===== src/rtl/sqrt_q4_4_pkg.sv =====
// Shared widths and state encoding for the Q4.4 square-root unit.
// The radicand is the Q4.4 operand with four extra fraction bits; its 6-bit root is the Q4.4 result.
package sqrt_pkg;

  localparam int IN_W   = 8;
  localparam int FRAC_W = 4;
  localparam int RAD_W  = 12;
  localparam int ROOT_W = 6;
  localparam int REM_W  = 8;
  localparam int ITER   = 6;
  localparam int CNT_W  = 3;

  typedef enum logic [1:0] {
    IDLE = 2'd0,
    BUSY = 2'd1,
    DONE = 2'd2
  } state_t;

endpackage


===== src/rtl/sqrt_q4_4_if.sv =====
// Operand/result bundle for the square-root unit.
// The requester drives the operand and load strobe; the unit returns the root and its done flag.
interface sqrt_q4_4_if;
  import sqrt_pkg::*;

  logic [IN_W-1:0] N;
  logic            ld;
  logic [IN_W-1:0] result;
  logic            flag;

  modport master (output N, output ld, input result, input flag);
  modport slave  (input N, input ld, output result, output flag);

endinterface


===== src/rtl/sqrt_q4_4_step.sv =====
// One restoring square-root iteration: bring down two radicand bits and conditionally subtract the trial value.
module sqrt_step
  import sqrt_pkg::*;
(
  input  logic [REM_W-1:0]  rem_in,
  input  logic [ROOT_W-1:0] root_in,
  input  logic [1:0]        pair,
  output logic [REM_W-1:0]  rem_out,
  output logic              bit_out
);

  logic [REM_W+1:0] shifted;
  logic [REM_W+1:0] trial;

  // The compare runs two bits wider than the stored remainder so no borrow or overflow is lost;
  // the kept remainder always fits back into REM_W bits because it never exceeds twice the root.
  always_comb begin
    shifted = {rem_in, pair};
    trial   = {2'b00, root_in, 2'b01};
    bit_out = (shifted >= trial);
    rem_out = bit_out ? REM_W'(shifted - trial) : REM_W'(shifted);
  end

endmodule


===== src/rtl/sqrt_q4_4.sv =====
// Sequential Q4.4 square root: loads an operand, resolves one root bit per clock over six clocks,
// then holds the result with the done flag until the next load.
module sqrt_q4_4
  import sqrt_pkg::*;
(
  input  logic        clk,
  input  logic        rst,
  sqrt_q4_4_if.slave  bus
);

  state_t            state;
  logic [RAD_W-1:0]  rad;
  logic [REM_W-1:0]  rem;
  logic [ROOT_W-1:0] root;
  logic [CNT_W-1:0]  cnt;
  logic [IN_W-1:0]   result_q;
  logic              flag_q;

  logic [REM_W-1:0]  rem_nxt;
  logic              bit_nxt;

  sqrt_step u_step (
    .rem_in  (rem),
    .root_in (root),
    .pair    (rad[RAD_W-1 -: 2]),
    .rem_out (rem_nxt),
    .bit_out (bit_nxt)
  );

  // Load takes priority in every state; the radicand shifts left so the next pair is always on top.
  // The result register only changes on the completing iteration, so it keeps the old root while busy.
  always_ff @(posedge clk or posedge rst) begin
    if (rst) begin
      state    <= IDLE;
      rad      <= '0;
      rem      <= '0;
      root     <= '0;
      cnt      <= '0;
      result_q <= '0;
      flag_q   <= 1'b0;
    end else if (bus.ld) begin
      state  <= BUSY;
      rad    <= {bus.N, {FRAC_W{1'b0}}};
      rem    <= '0;
      root   <= '0;
      cnt    <= '0;
      flag_q <= 1'b0;
    end else begin
      case (state)
        BUSY: begin
          rad  <= {rad[RAD_W-3:0], 2'b00};
          rem  <= rem_nxt;
          root <= {root[ROOT_W-2:0], bit_nxt};
          cnt  <= cnt + 3'd1;
          if (cnt == CNT_W'(ITER - 1)) begin
            result_q <= {{(IN_W-ROOT_W){1'b0}}, root[ROOT_W-2:0], bit_nxt};
            flag_q   <= 1'b1;
            state    <= DONE;
          end
        end
        default: begin
        end
      endcase
    end
  end

  assign bus.result = result_q;
  assign bus.flag   = flag_q;

endmodule


===== src/flat_wrapper.sv =====
// flat-port wrapper written by rule: the top's interface ports become plain ports
module sqrt_q4_4_flat import sqrt_pkg::*;
  (clk, rst, bus_N, bus_ld, bus_result, bus_flag);
  sqrt_q4_4_if bus_i ();
  input  logic clk;
  input  logic rst;
  input wire logic [$bits(bus_i.N)-1:0] bus_N;
  input wire logic [$bits(bus_i.ld)-1:0] bus_ld;
  output wire logic [$bits(bus_i.result)-1:0] bus_result;
  output wire logic [$bits(bus_i.flag)-1:0] bus_flag;
  assign bus_i.N = bus_N;
  assign bus_i.ld = bus_ld;
  assign bus_result = bus_i.result;
  assign bus_flag = bus_i.flag;
  sqrt_q4_4 u_core (.clk(clk), .rst(rst), .bus(bus_i));
endmodule

===== config.mk =====
export PLATFORM = asap7
export DESIGN_NAME = sqrt_q4_4_flat
export DESIGN_NICKNAME = d
export VERILOG_FILES = /design/src/rtl/sqrt_q4_4_pkg.sv /design/src/rtl/sqrt_q4_4_if.sv /design/src/rtl/sqrt_q4_4_step.sv /design/src/rtl/sqrt_q4_4.sv /design/src/flat_wrapper.sv
export SDC_FILE = /design/constraint.sdc
export NUM_CORES = 1
export LEC_CHECK = 0
export ABC_AREA = 1
export BUFFER_PORTS_ARGS = -buffer_cell BUFx4_ASAP7_75t_R
export CELL_PAD_IN_SITES_DETAIL_PLACEMENT = 1
export CELL_PAD_IN_SITES_GLOBAL_PLACEMENT = 1
export CORE_MARGIN = 0.75
export CORE_UTILIZATION = 50
export CORNER = TC
export CTS_BUF_LIST = BUFx8_ASAP7_75t_R
export DETAILED_ROUTE_END_ITERATION = 10
export GPL_ROUTABILITY_DRIVEN = 1
export GPL_TIMING_DRIVEN = 1
export PLACE_DENSITY = 0.86
export SYNTH_ARGS = -nofsm -noshare
export SYNTH_HDL_FRONTEND = slang
export SYNTH_SLANG_ARGS = --single-unit

===== constraint.sdc =====
# times in ps, capacitances in fF
create_clock -name clk -period 680 [get_ports clk]
set_input_delay 0 -clock clk [delete_from_list [all_inputs] [get_ports clk]]
set_output_delay 0 -clock clk [all_outputs]
set_load 3 [all_outputs]

===== asap7_excerpts/config.mk =====
# From asap7/config.mk (excerpt)
# A value set with ?= is a default, which the design's own settings replace.
export DONT_USE_CELLS          = *x1p*_ASAP7* *xp*_ASAP7*
export DONT_USE_CELLS          += SDF* ICG*
export PLACE_DENSITY ?= 0.60
export MIN_ROUTING_LAYER       ?= M2
export MIN_CLK_ROUTING_LAYER   ?= M4
export MAX_ROUTING_LAYER       ?= M7

===== asap7_excerpts/tech.lef =====
# From asap7/lef/asap7_tech_1x_201209.lef (excerpt)
LAYER M2
  TYPE ROUTING ;
  DIRECTION HORIZONTAL ;
  WIDTH 0.018 ;
  PITCH 0.045 0.036 ;
END M2
LAYER M3
  TYPE ROUTING ;
  DIRECTION VERTICAL ;
  PITCH 0.036 ;
  WIDTH 0.018 ;
END M3
LAYER M4
  TYPE ROUTING ;
  DIRECTION HORIZONTAL ;
  PITCH 0.048 ;
  WIDTH 0.024 ;
END M4
LAYER M5
  TYPE ROUTING ;
  DIRECTION VERTICAL ;
  PITCH 0.048 ;
  WIDTH 0.024 ;
END M5
LAYER M6
  TYPE ROUTING ;
  DIRECTION HORIZONTAL ;
  PITCH 0.064 ;
  WIDTH 0.032 ;
END M6
LAYER M7
  TYPE ROUTING ;
  DIRECTION VERTICAL ;
  PITCH 0.064 ;
  WIDTH 0.032 ;
  TYPE ROUTING ;
  DIRECTION VERTICAL ;
END M7
# From asap7/lef/asap7sc7p5t_28_R_1x_220121a.lef (excerpt)
SITE asap7sc7p5t
  CLASS CORE ;
  SIZE 0.054 BY 0.270 ;
END asap7sc7p5t

===== asap7_excerpts/setRC.tcl =====
# From asap7/setRC.tcl (excerpt)
# Resistance in kohm and capacitance in fF, per um of wire. Final timing uses extracted values instead.
set_layer_rc -layer M2 -resistance 4.62311E-02 -capacitance 1.84542E-01
set_layer_rc -layer M3 -resistance 3.63251E-02 -capacitance 1.53955E-01
set_layer_rc -layer M4 -resistance 2.03083E-02 -capacitance 1.89434E-01
set_layer_rc -layer M5 -resistance 1.93005E-02 -capacitance 1.71593E-01
set_layer_rc -layer M6 -resistance 1.18619E-02 -capacitance 1.76146E-01
set_layer_rc -layer M7 -resistance 1.25311E-02 -capacitance 1.47030E-01
set_wire_rc -signal -resistance 3.23151E-02 -capacitance 1.73323E-01
set_wire_rc -clock -resistance 5.13971E-02 -capacitance 1.44549E-01

===== asap7_excerpts/cells.lib =====
/* Parts of the Liberty data used for synthesis and timing (excerpt, values as in the source).
   Cells: for some kinds of gate, the type with the most total area after synthesis (run 1). Some
   cells of the worst setup path after layout (run 1) are included. Delay tables are given for some
   arcs of that path. The other tables are samples, cut to their first index points. All files have
   the units and conditions of the first. Everything else is left out. */
/* asap7/lib/NLDM/asap7sc7p5t_AO_RVT_TT_nldm_211120.lib.gz */
library (asap7sc7p5t_AO_RVT_TT_nldm_211120) {
  delay_model : table_lookup;
  capacitive_load_unit (1,ff);
  leakage_power_unit : "1pW";
  time_unit : "1ps";
  voltage_unit : "1V";
  nom_temperature : 25;
  nom_voltage : 0.7;
  operating_conditions (PVT_0P7V_25C) {
    process : 1;
    temperature : 25;
    voltage : 0.7;
  }
  lu_table_template (delay_template_7x7_x1) {
    variable_1 : input_net_transition;
    variable_2 : total_output_net_capacitance;
  }
  cell (AOI21x1_ASAP7_75t_R) {
    area : 0.11664;
    pin (Y) {
      direction : output;
      function : "(!A1 * !B) + (!A2 * !B)";
      max_capacitance : 23.04;
      timing () {
        related_pin : "A2";
        timing_sense : negative_unate;
        timing_type : combinational;
        cell_rise (delay_template_7x7_x1) {
          index_1 ("5, 10, 20, 40, 80, 160, 320");
          index_2 ("0.36, 0.72, 1.44, 2.88, 5.76, 11.52, 23.04");
          values ( \
            "8.81627, 10.2534, 13.0825, 18.6841, 29.846, 52.1161, 96.6249", \
            "10.205, 11.6247, 14.4887, 20.0967, 31.2791, 53.5571, 98.0454", \
            "12.4691, 14.1163, 17.1697, 22.8172, 33.9947, 56.2696, 100.784", \
            "15.6743, 17.6764, 21.3561, 27.8388, 39.3208, 61.6117, 106.311", \
            "20.0445, 22.7222, 27.3163, 35.4464, 48.9634, 72.4076, 117.14", \
            "26.1347, 29.6034, 35.6474, 46.218, 63.007, 91.2883, 138.723", \
            "35.3782, 39.8761, 47.9934, 61.3944, 83.2175, 118.549, 175.997" \
          );
        }
      }
    }
    pin (A1) {
      direction : input;
      capacitance : 1.11252;
    }
    pin (A2) {
      direction : input;
      capacitance : 0.963289;
    }
    pin (B) {
      direction : input;
      capacitance : 1.13437;
    }
  }
}
/* asap7/lib/NLDM/asap7sc7p5t_OA_RVT_TT_nldm_211120.lib.gz */
library (asap7sc7p5t_OA_RVT_TT_nldm_211120) {
  cell (OAI21x1_ASAP7_75t_R) {
    area : 0.11664;
    leakage_power () {
      value : 140.085;
    }
    pin (Y) {
      direction : output;
      function : "(!A1 * !A2) + (!B)";
      max_capacitance : 46.08;
    }
    pin (A1) {
      direction : input;
      capacitance : 1.1124;
    }
    pin (A2) {
      direction : input;
      capacitance : 0.952497;
    }
    pin (B) {
      direction : input;
      capacitance : 1.25069;
    }
  }
}
/* asap7/lib/NLDM/asap7sc7p5t_SEQ_RVT_TT_nldm_220123.lib */
library (asap7sc7p5t_SEQ_RVT_TT_nldm_220123) {
  power_lut_template (passive_power_template_7x1) {
    variable_1 : input_transition_time;
  }
  cell (DFFASRHQNx1_ASAP7_75t_R) {
    area : 0.37908;
    leakage_power () {
      value : 288.555;
    }
    pin (QN) {
      direction : output;
      function : "IQN";
      max_capacitance : 46.08;
    }
    pin (CLK) {
      direction : input;
      capacitance : 0.462899;
      internal_power () {
        when : "(!D * !RESETN * !SETN * !QN)";
        rise_power (passive_power_template_7x1) {
          index_1 ("5, 10, 20");
          values ( \
            "0.267014, 0.264108, 0.259228" \
          );
        }
      }
    }
    pin (D) {
      direction : input;
      capacitance : 0.561679;
    }
    pin (RESETN) {
      direction : input;
      capacitance : 0.73979;
    }
    pin (SETN) {
      direction : input;
      capacitance : 1.07945;
    }
    ff (IQN,IQNN) {
      clear : "!SETN";
      clocked_on : "CLK";
      next_state : "!D";
      preset : "!RESETN";
    }
  }
}
/* asap7/lib/NLDM/asap7sc7p5t_SIMPLE_RVT_TT_nldm_211120.lib.gz */
library (asap7sc7p5t_SIMPLE_RVT_TT_nldm_211120) {
  lu_table_template (delay_template_7x7_x1) {
    variable_1 : input_net_transition;
    variable_2 : total_output_net_capacitance;
  }
  cell (NAND2x1_ASAP7_75t_R) {
    area : 0.08748;
    pin (Y) {
      direction : output;
      function : "(!A) + (!B)";
      max_capacitance : 46.08;
      timing () {
        related_pin : "A";
        timing_sense : negative_unate;
        timing_type : combinational;
        cell_fall (delay_template_7x7_x1) {
          index_1 ("5, 10, 20, 40, 80, 160, 320");
          index_2 ("0.72, 1.44, 2.88, 5.76, 11.52, 23.04, 46.08");
          values ( \
            "7.47976, 9.5856, 13.7298, 21.9732, 38.4309, 71.3278, 137.124", \
            "8.81233, 10.9406, 15.108, 23.3538, 39.8414, 72.7334, 138.525", \
            "10.6367, 13.1409, 17.5877, 25.8649, 42.3261, 75.2554, 141.041", \
            "13.2224, 16.3091, 21.5071, 30.6774, 47.2905, 80.2345, 145.816", \
            "16.2852, 20.5129, 27.1652, 38.1793, 56.6533, 89.7456, 155.222", \
            "19.0939, 25.0875, 34.4201, 48.9438, 71.4605, 108.493, 174.931", \
            "19.7212, 28.5903, 42.0332, 62.3251, 92.2146, 137.981, 212.166" \
          );
        }
      }
    }
    pin (A) {
      direction : input;
      capacitance : 0.990183;
    }
    pin (B) {
      direction : input;
      capacitance : 0.990331;
    }
  }
  cell (NOR2x1_ASAP7_75t_R) {
    area : 0.08748;
    leakage_power () {
      value : 82.0628;
    }
    pin (Y) {
      direction : output;
      function : "(!A * !B)";
      max_capacitance : 46.08;
      timing () {
        related_pin : "B";
        timing_sense : negative_unate;
        timing_type : combinational;
        cell_fall (delay_template_7x7_x1) {
          index_1 ("5, 10, 20, 40, 80, 160, 320");
          index_2 ("0.72, 1.44, 2.88, 5.76, 11.52, 23.04, 46.08");
          values ( \
            "7.43746, 9.9339, 14.7059, 24.0768, 42.7838, 80.1094, 154.764", \
            "9.06089, 11.5417, 16.4448, 25.7787, 44.5342, 81.8424, 156.466", \
            "11.6821, 14.8341, 19.867, 29.299, 48.0189, 85.2409, 159.968", \
            "15.2783, 19.5744, 26.2043, 36.3938, 55.0684, 92.5107, 166.811", \
            "20.1884, 25.9605, 35.1044, 48.7026, 69.7167, 107.044, 181.205", \
            "26.9752, 34.8514, 47.2917, 66.0905, 94.0984, 135.964, 210.14", \
            "36.3657, 47.0843, 63.6853, 89.4632, 127.108, 184.665, 268.804" \
          );
        }
      }
    }
    pin (A) {
      direction : input;
      capacitance : 1.00136;
    }
    pin (B) {
      direction : input;
      capacitance : 1.01718;
    }
  }
}

The excerpt's cells in the synthesized netlist (run 1)

Instances and area:

| library cell     | count | total area (um^2) |
|---|---|---|
| DFFASRHQNx1      | 33    | 12.510 |
| OAI21x1          | 22    | 2.566 |
| NOR2x1           | 21    | 1.837 |
| NAND2x1          | 20    | 1.750 |
| AOI21x1          | 10    | 1.166 |
| other types (24) | 116   | 10.745 |
| all cells        | 222   | 30.574 |

Cell delays on the worst setup path of the routed design (run 1)

Extracted parasitics: loads include the wires, and delays are computed at the effective capacitance, not at the whole load.

Path type: reg2reg
Launch clock arrival: 47.0 ps

Arcs:

| library cell | arc     | transitions | wire delay to the input (ps) | slew at the input (ps) | fanout | output load (fF) | cell delay (ps) | arrival at the output (ps) |
|---|---|---|---|---|---|---|---|---|
| DFFASRHQNx1  | CLK->QN | rise->fall  | 0.0                          | 14.3                   | 4      | 4.47             | 77.6            | 124.6 |
| NAND2x1      | A->Y    | fall->rise  | 0.4                          | 50.8                   | 3      | 3.62             | 38.4            | 163.4 |
| INVx1        | A->Y    | rise->fall  | 0.3                          | 46.1                   | 1      | 1.66             | 19.8            | 183.5 |
| FAx1         | CI->CON | fall->rise  | 0.1                          | 22.4                   | 2      | 2.31             | 36.6            | 220.2 |
| NAND2x1      | A->Y    | rise->fall  | 0.3                          | 65.3                   | 1      | 1.32             | 18.2            | 238.7 |
| AOI21x1      | A2->Y   | fall->rise  | 0.2                          | 18.6                   | 2      | 2.22             | 19.8            | 258.6 |
| AOI21x1      | A2->Y   | rise->fall  | 0.2                          | 28.4                   | 1      | 1.29             | 14.2            | 273.1 |
| XOR2x2       | A->Y    | fall->rise  | 0.1                          | 16.2                   | 1      | 1.33             | 35.5            | 308.7 |
| NOR2x1       | B->Y    | rise->fall  | 0.2                          | 12.1                   | 1      | 1.04             | 10.8            | 319.7 |
| OAI21x1      | A2->Y   | fall->rise  | 0.1                          | 19.3                   | 1      | 0.61             | 13.5            | 333.3 |

Arrival time: 333.3 ps
Data required time: 708.2 ps
Slack: 375.0 ps

==> results of run 1 <==
[cell usage in the layout, fill, tap and decap left out]
cell | Yosys | routed
NAND3x1 | 1 | 1
TIELOx1 | 1 | 2
AOI21x1 | 10 | 10
XNOR2x2 | 3 | 3
INVx3 | 0 | 1
DFFASRHQNx1 | 33 | 33
BUFx2 | 6 | 13
OAI21x1 | 22 | 22
NOR3x1 | 2 | 2
FAx1 | 1 | 1
BUFx8 | 0 | 6
AO21x1 | 12 | 12
AO32x1 | 1 | 1
XOR2x1 | 1 | 1
INVx1 | 36 | 37
NAND2x2 | 1 | 1
AO22x1 | 9 | 9
AND3x1 | 6 | 6
INVx2 | 3 | 3
NAND2x1 | 20 | 20
AO221x1 | 3 | 3
TIEHIx1 | 1 | 33
OR3x1 | 4 | 4
INVx6 | 1 | 1
OA21x2 | 2 | 2
NOR2x2 | 4 | 4
BUFx3 | 1 | 1
XOR2x2 | 10 | 10
BUFx4 | 0 | 17
AND2x2 | 5 | 5
NOR2x1 | 21 | 21
[synthesized netlist by cell type, types with 5 or more instances]
library cell  instances
XOR2x2               10
OAI21x1              22
INVx1                36
DFFASRHQNx1          33
NAND2x1              20
AND3x1                6
AO22x1                9
AND2x2                5
BUFx2                 6
NOR2x1               21
AO21x1               12
AOI21x1              10
[layout make-up]
class                   count  share of cell area
well taps                  56              0.0444
inverters                  40              0.0508
flip-flops and latches     33               0.340
clock inverters             2             0.00317
repair buffers             31              0.0753
clock buffers               6              0.0285
tie cells                  35              0.0416
multi-input cells         138               0.416
[state kept, by name, summed over array words and instances, names as in the netlist]
name	flops
u_core.bus.result	6
u_core.rem	8
u_core.cnt	3
u_core.root	6
u_core.rad	8
u_core.state	2
[how the worst max path moves through the flow]
| stage | startpoint | cells after the start | to |
|---|---|---|---|
| floorplan | u_core.rad[10] | 9 | u_core.rem[7] |
| global placement | u_core.rad[10] | 9 | u_core.rem[7] |
| detailed placement | u_core.rad[10] | 9 | u_core.rem[7] |
| CTS | u_core.rad[10] | 9 | u_core.rem[7] |
| global route | u_core.rad[10] | 9 | u_core.rem[7] |
| finish | u_core.rad[10] | 9 | u_core.rem[7] |
[metal layers]
layer  global-route usage  up-vias  share of wire  wire, um
M7                      0        -              0         0
M6                      0        0              0         0
M5                 0.0236        0          0.026        15
M4                 0.0272       19          0.072        42
M3                  0.192       96           0.53       306
M2                  0.199     1154           0.37       215
M1                      -      788              -         -
[worst max-delay path, stage by stage, from the launching register on]
cell and delay, ps:
DFFASRHQNx1 78, NAND2x1 38, INVx1 20, FAx1 37
NAND2x1 18, AOI21x1 20, AOI21x1 14, XOR2x2 35
NOR2x1 11, OAI21x1 14
[cell families after synthesis]
group,Yosys count
DFF,33
AOI/OAI and AO/OA,59
buffers and inverters,49
adders and majority gates,1
xor gates and xnor gates,14
and+or+nand+nor,64
other,2
[power by group through the flow]
stage	logic (mW)	clock network (mW)	registers, mW
after floorplan	0.139	0	0.0689
after global placement	0.150	0	0.0717
after detailed placement	0.151	0	0.0722
after CTS	0.154	0.0516	0.0713
after global routing	0.161	0.0541	0.0721
final	0.153	0.0512	0.0712
[per-stage QoR]
step	instances	setup WS (ps)	area [um^2]	hold slack (ps)	utilization
after floorplan	255	396	32.0	8.43	-
after CTS	341	377	36.8	13.2	0.625
after global placement	320	374	34.7	32.8	0.590
final	341	375	36.8	11.9	0.625
after detailed placement	320	372	34.7	33.5	0.590
after global routing	341	364	36.8	14.8	0.625
==> impl_metrics.py, run 1 <==
metrics = {
    "outcome": {
        "status": "finished clean",
    },
    "cells_and_area": {
        "nFillCells": 442,
        "fin_nets": 296,
        "num_antenna_cells": 0,
        "syn_to_final_growth_pct": 20.3,
        "regArea_um2": 12.5,
        "drive_gt1_frac": 0.235,
        "multi_input_area_um2": 15.3,
    },
    "synth": {
        "synthCells": 222,
        "synth_comb_area_leader": "compound AO/OA/AOI/OAI gates",
        "ys_seq_area_frac": 0.409,
        "synth_top_cell_area_share": 0.409,
        "ys.flop_type": "DFFASRHQNx1",
        "synth_top_area_cell": "DFFASRHQNx1",
        "synth.cell_area_um2": 30.6,
        "ys_types": 29,
        "avgSynthCellArea_um2": 0.138,
        "synth_compound_area_frac": 0.220,
        "synthAdderAreaFrac": 0.00668,
        "synth_xor_xnor_area_share": 0.0739,
        "synthTopCellsByArea": "DFFASRHQNx1, OAI21x1, NOR2x1",
        "ys.warnings.count": 1,
        "synthSimpleGateAreaFrac": 0.200,
        "ys_ff_latch": 33,
        "synthArstFlopShare": 1.00,
    },
    "clocking": {
        "cts_buffers": 5,
        "clk_latency_ps": 47,
        "path_clk_slew_ps": 14,
        "h-tree-depth": 2,
        "clock_path_buffers": 2,
        "ctsResizeCount": 0,
        "cts_tree": "done",
        "root_buffer": "BUFx8",
        "clock_sinks": 33,
        "holdBufCountCts": 13,
        "cts_setup_buffers": 0,
    },
    "global_route": {
        "grt_pass1_vias": 2074,
        "grt.total_usage": 0.0908,
        "grt_max_degree": 34,
        "grt_overflow_total": 0,
        "grt_pass1_wl_um": 987,
    },
    "timing": {
        "worst_slew_pin_slew_ps": 166,
        "setup_viol": 0,
        "clock_skew_ps": 2.34,
        "final.setup.tns_ps": 0,
        "drv_slew": 0,
        "slew_headroom": 0.482,
        "fmax_ghz": 3.28,
        "rsz0062_at_grt": "no",
        "hold_viol": 0,
        "post-route-period-util": 0.449,
        "period_minus_slack_ps": 305,
    },
    "floorplan": {
        "ios": 20,
        "start_util": 0.520,
        "die_h_um": 9.32,
        "die_area_um2": 86.8,
        "core.rowCount": 28,
        "core_area_um2": 58.8,
        "dieWidth_um": 9.32,
    },
    "setup_path": {
        "critPathArrivalTime_ps": 333,
        "r2r_slack_ps": 375,
        "crit_path_start_kind": "register",
        "required_ps": 708,
        "r2r_cells": 9,
        "worstReg2RegStart": "u_core.rad[10]",
        "endpoint_kind": "register",
        "worstReg2RegEnd": "u_core.rem[7]",
        "cp_max_fo": 4,
        "path_class": "reg2reg",
    },
    "place": {
        "hpwl_um": 425,
        "gp_congestion": 0.557,
        "portBuffers": 17,
    },
    "drt": {
        "wl_per_cell_um": 1.70,
        "drc": 0,
        "vias_per_cell": 6.03,
        "drtIter0Drc": 38,
        "ant_nets": 0,
        "wl_um": 580,
        "dr_total_vias": 2057,
        "firstDrtPassIters": 4,
    },
    "hold_path": {
        "hold_path_class": "in2async",
    },
    "power": {
        "power_mw": 0.275,
        "switchingPower_mw": 0.122,
        "irDropWorstVdd_mv": 2.02,
        "p_comb_frac": 0.555,
        "power.leakage_nw": 23.7,
        "power.density_mw_per_mm2": 7480,
        "seqPwrFrac": 0.259,
        "clockPowerShare": 0.186,
        "p_sw_frac": 0.443,
        "power.internal_mw": 0.153,
    },
    "run": {
        "drv_cap": 0,
    },
}
No activity file was read; power rests on OpenSTA's default activity.
==> run 2: changes to the inputs <==
clock period = 295 ps   (was 680 ps; I/O delays follow)
==> impl_metrics.py, run 2 (synthesized netlist as in run 1, its figures left out) <==
metrics = {
    "outcome": {
        "status": "finished clean",
    },
    "clocking": {
        "cts_tree": "done",
        "path_clk_slew_ps": 14,
        "clock_path_buffers": 2,
        "root_buffer": "BUFx8",
        "clock_sinks": 33,
        "cts_buffers": 5,
        "h-tree-depth": 2,
        "clk_latency_ps": 48,
        "ctsResizeCount": 0,
    },
    "cells_and_area": {
        "regArea_um2": 12.5,
        "layout_common_cells": "INVx1, DFFASRHQNx1, TIEHIx1, OAI21x1",
        "fin_nets": 319,
        "multi_input_area_um2": 15.3,
        "num_antenna_cells": 0,
        "nFillCells": 473,
        "top_regs": "u_core.rad x8, u_core.rem x8",
        "drive_gt1_frac": 0.292,
        "final_common_cell": "INVx1",
        "syn_to_final_growth_pct": 26.5,
        "final_core_util": 0.658,
    },
    "drt": {
        "dr_total_vias": 2201,
        "vias_per_cell": 6.05,
        "firstDrtPassIters": 4,
        "drc": 0,
        "ant_nets": 0,
        "drtIter0Drc": 46,
        "wl_m3_um": 328,
        "wl_per_cell_um": 1.69,
        "m4_wirelength_um": 41,
        "wl_m2_um": 228,
        "wl_um": 616,
    },
    "setup_path": {
        "required_ps": 324,
        "path_class": "reg2reg",
        "crit_slowest_cell": "DFFASRHQNx1",
        "cp_top_family": "compound AO/OA/AOI/OAI gates",
        "path_buf_inv": 0,
        "cp_max_fo": 9,
        "slowest_delay_ps": 83,
        "worstPathCellList": "NAND2x1, AOI21x1, AOI21x1, OAI21x1, XOR2x1, OAI21x1",
        "crit_path_start_kind": "register",
        "endpoint_kind": "register",
        "critPathArrivalTime_ps": 310,
    },
    "power": {
        "irDropWorstVdd_mv": 4.14,
        "power.leakage_nw": 27.0,
        "power.density_mw_per_mm2": 16900,
    },
    "floorplan": {
        "dieWidth_um": 9.32,
        "ios": 20,
        "start_util": 0.520,
        "core.rowCount": 28,
        "die_area_um2": 86.8,
        "die_h_um": 9.32,
        "core_area_um2": 58.8,
    },
    "timing": {
        "clock_skew_ps": 2.82,
        "drv_slew": 0,
        "setup_viol": 0,
        "setup_ws_ps": 14.6,
        "post-route-period-util": 0.950,
        "slew_headroom": 0.613,
        "hold_slack_ps": 13.5,
        "hold_viol": 0,
        "period_minus_slack_ps": 280,
        "worst_slew_pin_slew_ps": 124,
        "rsz0062_at_grt": "no",
        "fmax_ghz": 3.57,
        "final.setup.tns_ps": 0,
    },
    "hold_path": {
        "hold_path_class": "in2async",
    },
    "global_route": {
        "grt_overflow_total": 0,
        "grt_pass1_vias": 2127,
        "grt_max_degree": 34,
        "grt.total_usage": 0.0926,
        "grt_pass1_wl_mm": 1.01,
    },
    "place": {
        "hpwl_um": 437,
        "portBuffers": 17,
        "place_ws_ps": 6.83,
        "gp_congestion": 0.547,
    },
    "run": {
        "drv_cap": 0,
    },
}
run 2: cell count changes in the layout (fill, tap and decap cells not counted), sizes merged:
cell / change
BUF: +22
INV: +1
run 2: timing repair:
action	4_1_cts	5_1_grt
setup buffers	0	3
endpoints found under the hold margin	16	1
hold buffers	14	1
endpoints found under the setup margin	0	1
run 2: power by group:
group / switching [mW] / leakage [nW] / internal [mW] / total, mW
combinational: 0.220 / 20.4 / 0.170 / 0.390
clock: 0.0470 / 1.32 / 0.0599 / 0.107
sequential: 0.0212 / 5.24 / 0.135 / 0.156
total: 0.288 / 27.0 / 0.364 / 0.652
run 2: path summary, 6_finish.rpt:
check | slack (ps) | start | cells after the start | endpoint
max | 15 | u_core.root[3] | 6 | u_core.rem[0]
min | 14 | rst | 4 | u_core.cnt[1]
max reg2reg | 15 | u_core.root[3] | 6 | u_core.rem[0]
min reg2reg | 71 | u_core.bus.result[2] | 2 | u_core.bus.result[2]
max in group asynchronous | 254 | rst | 4 | u_core.rem[3]
min in group clk | 16 | bus_ld | 4 | u_core.rem[7]
run 2: per-stage QoR:
step,power (mW),cell area (um^2),cells
2_1_floorplan,0.478,32.0,255
3_3_place_gp,0.536,36.3,338
3_5_place_dp,0.541,36.3,338
4_1_cts,0.652,38.3,360
5_1_grt,0.678,38.7,364
6_report,0.652,38.7,364
run 2: final cells by class:
class	instances	share of cell area
clock buffer	5	0.0226
clock inverter	3	0.00415
inverter	40	0.0482
multi-input combinational	138	0.395
sequential	33	0.323
tap	56	0.0422
tie	35	0.0396
timing repair buffer	54	0.124
run 2: worst min-delay path: stages:
cell and delay [ps]:
BUFx2 15, BUFx4 24, INVx1 8, BUFx3 48
run 2: routing by layer:
| metal | part of all wire | vias up | track usage |
|---|---|---|---|
| M1 | - | 834 | - |
| M4 | 0.067 | 22 | 0.0244 |
| M2 | 0.37 | 1243 | 0.204 |
| M6 | 0 | 0 | 0 |
| M3 | 0.53 | 102 | 0.195 |
| M5 | 0.028 | 0 | 0.0265 |
| M7 | 0 | - | 0 |
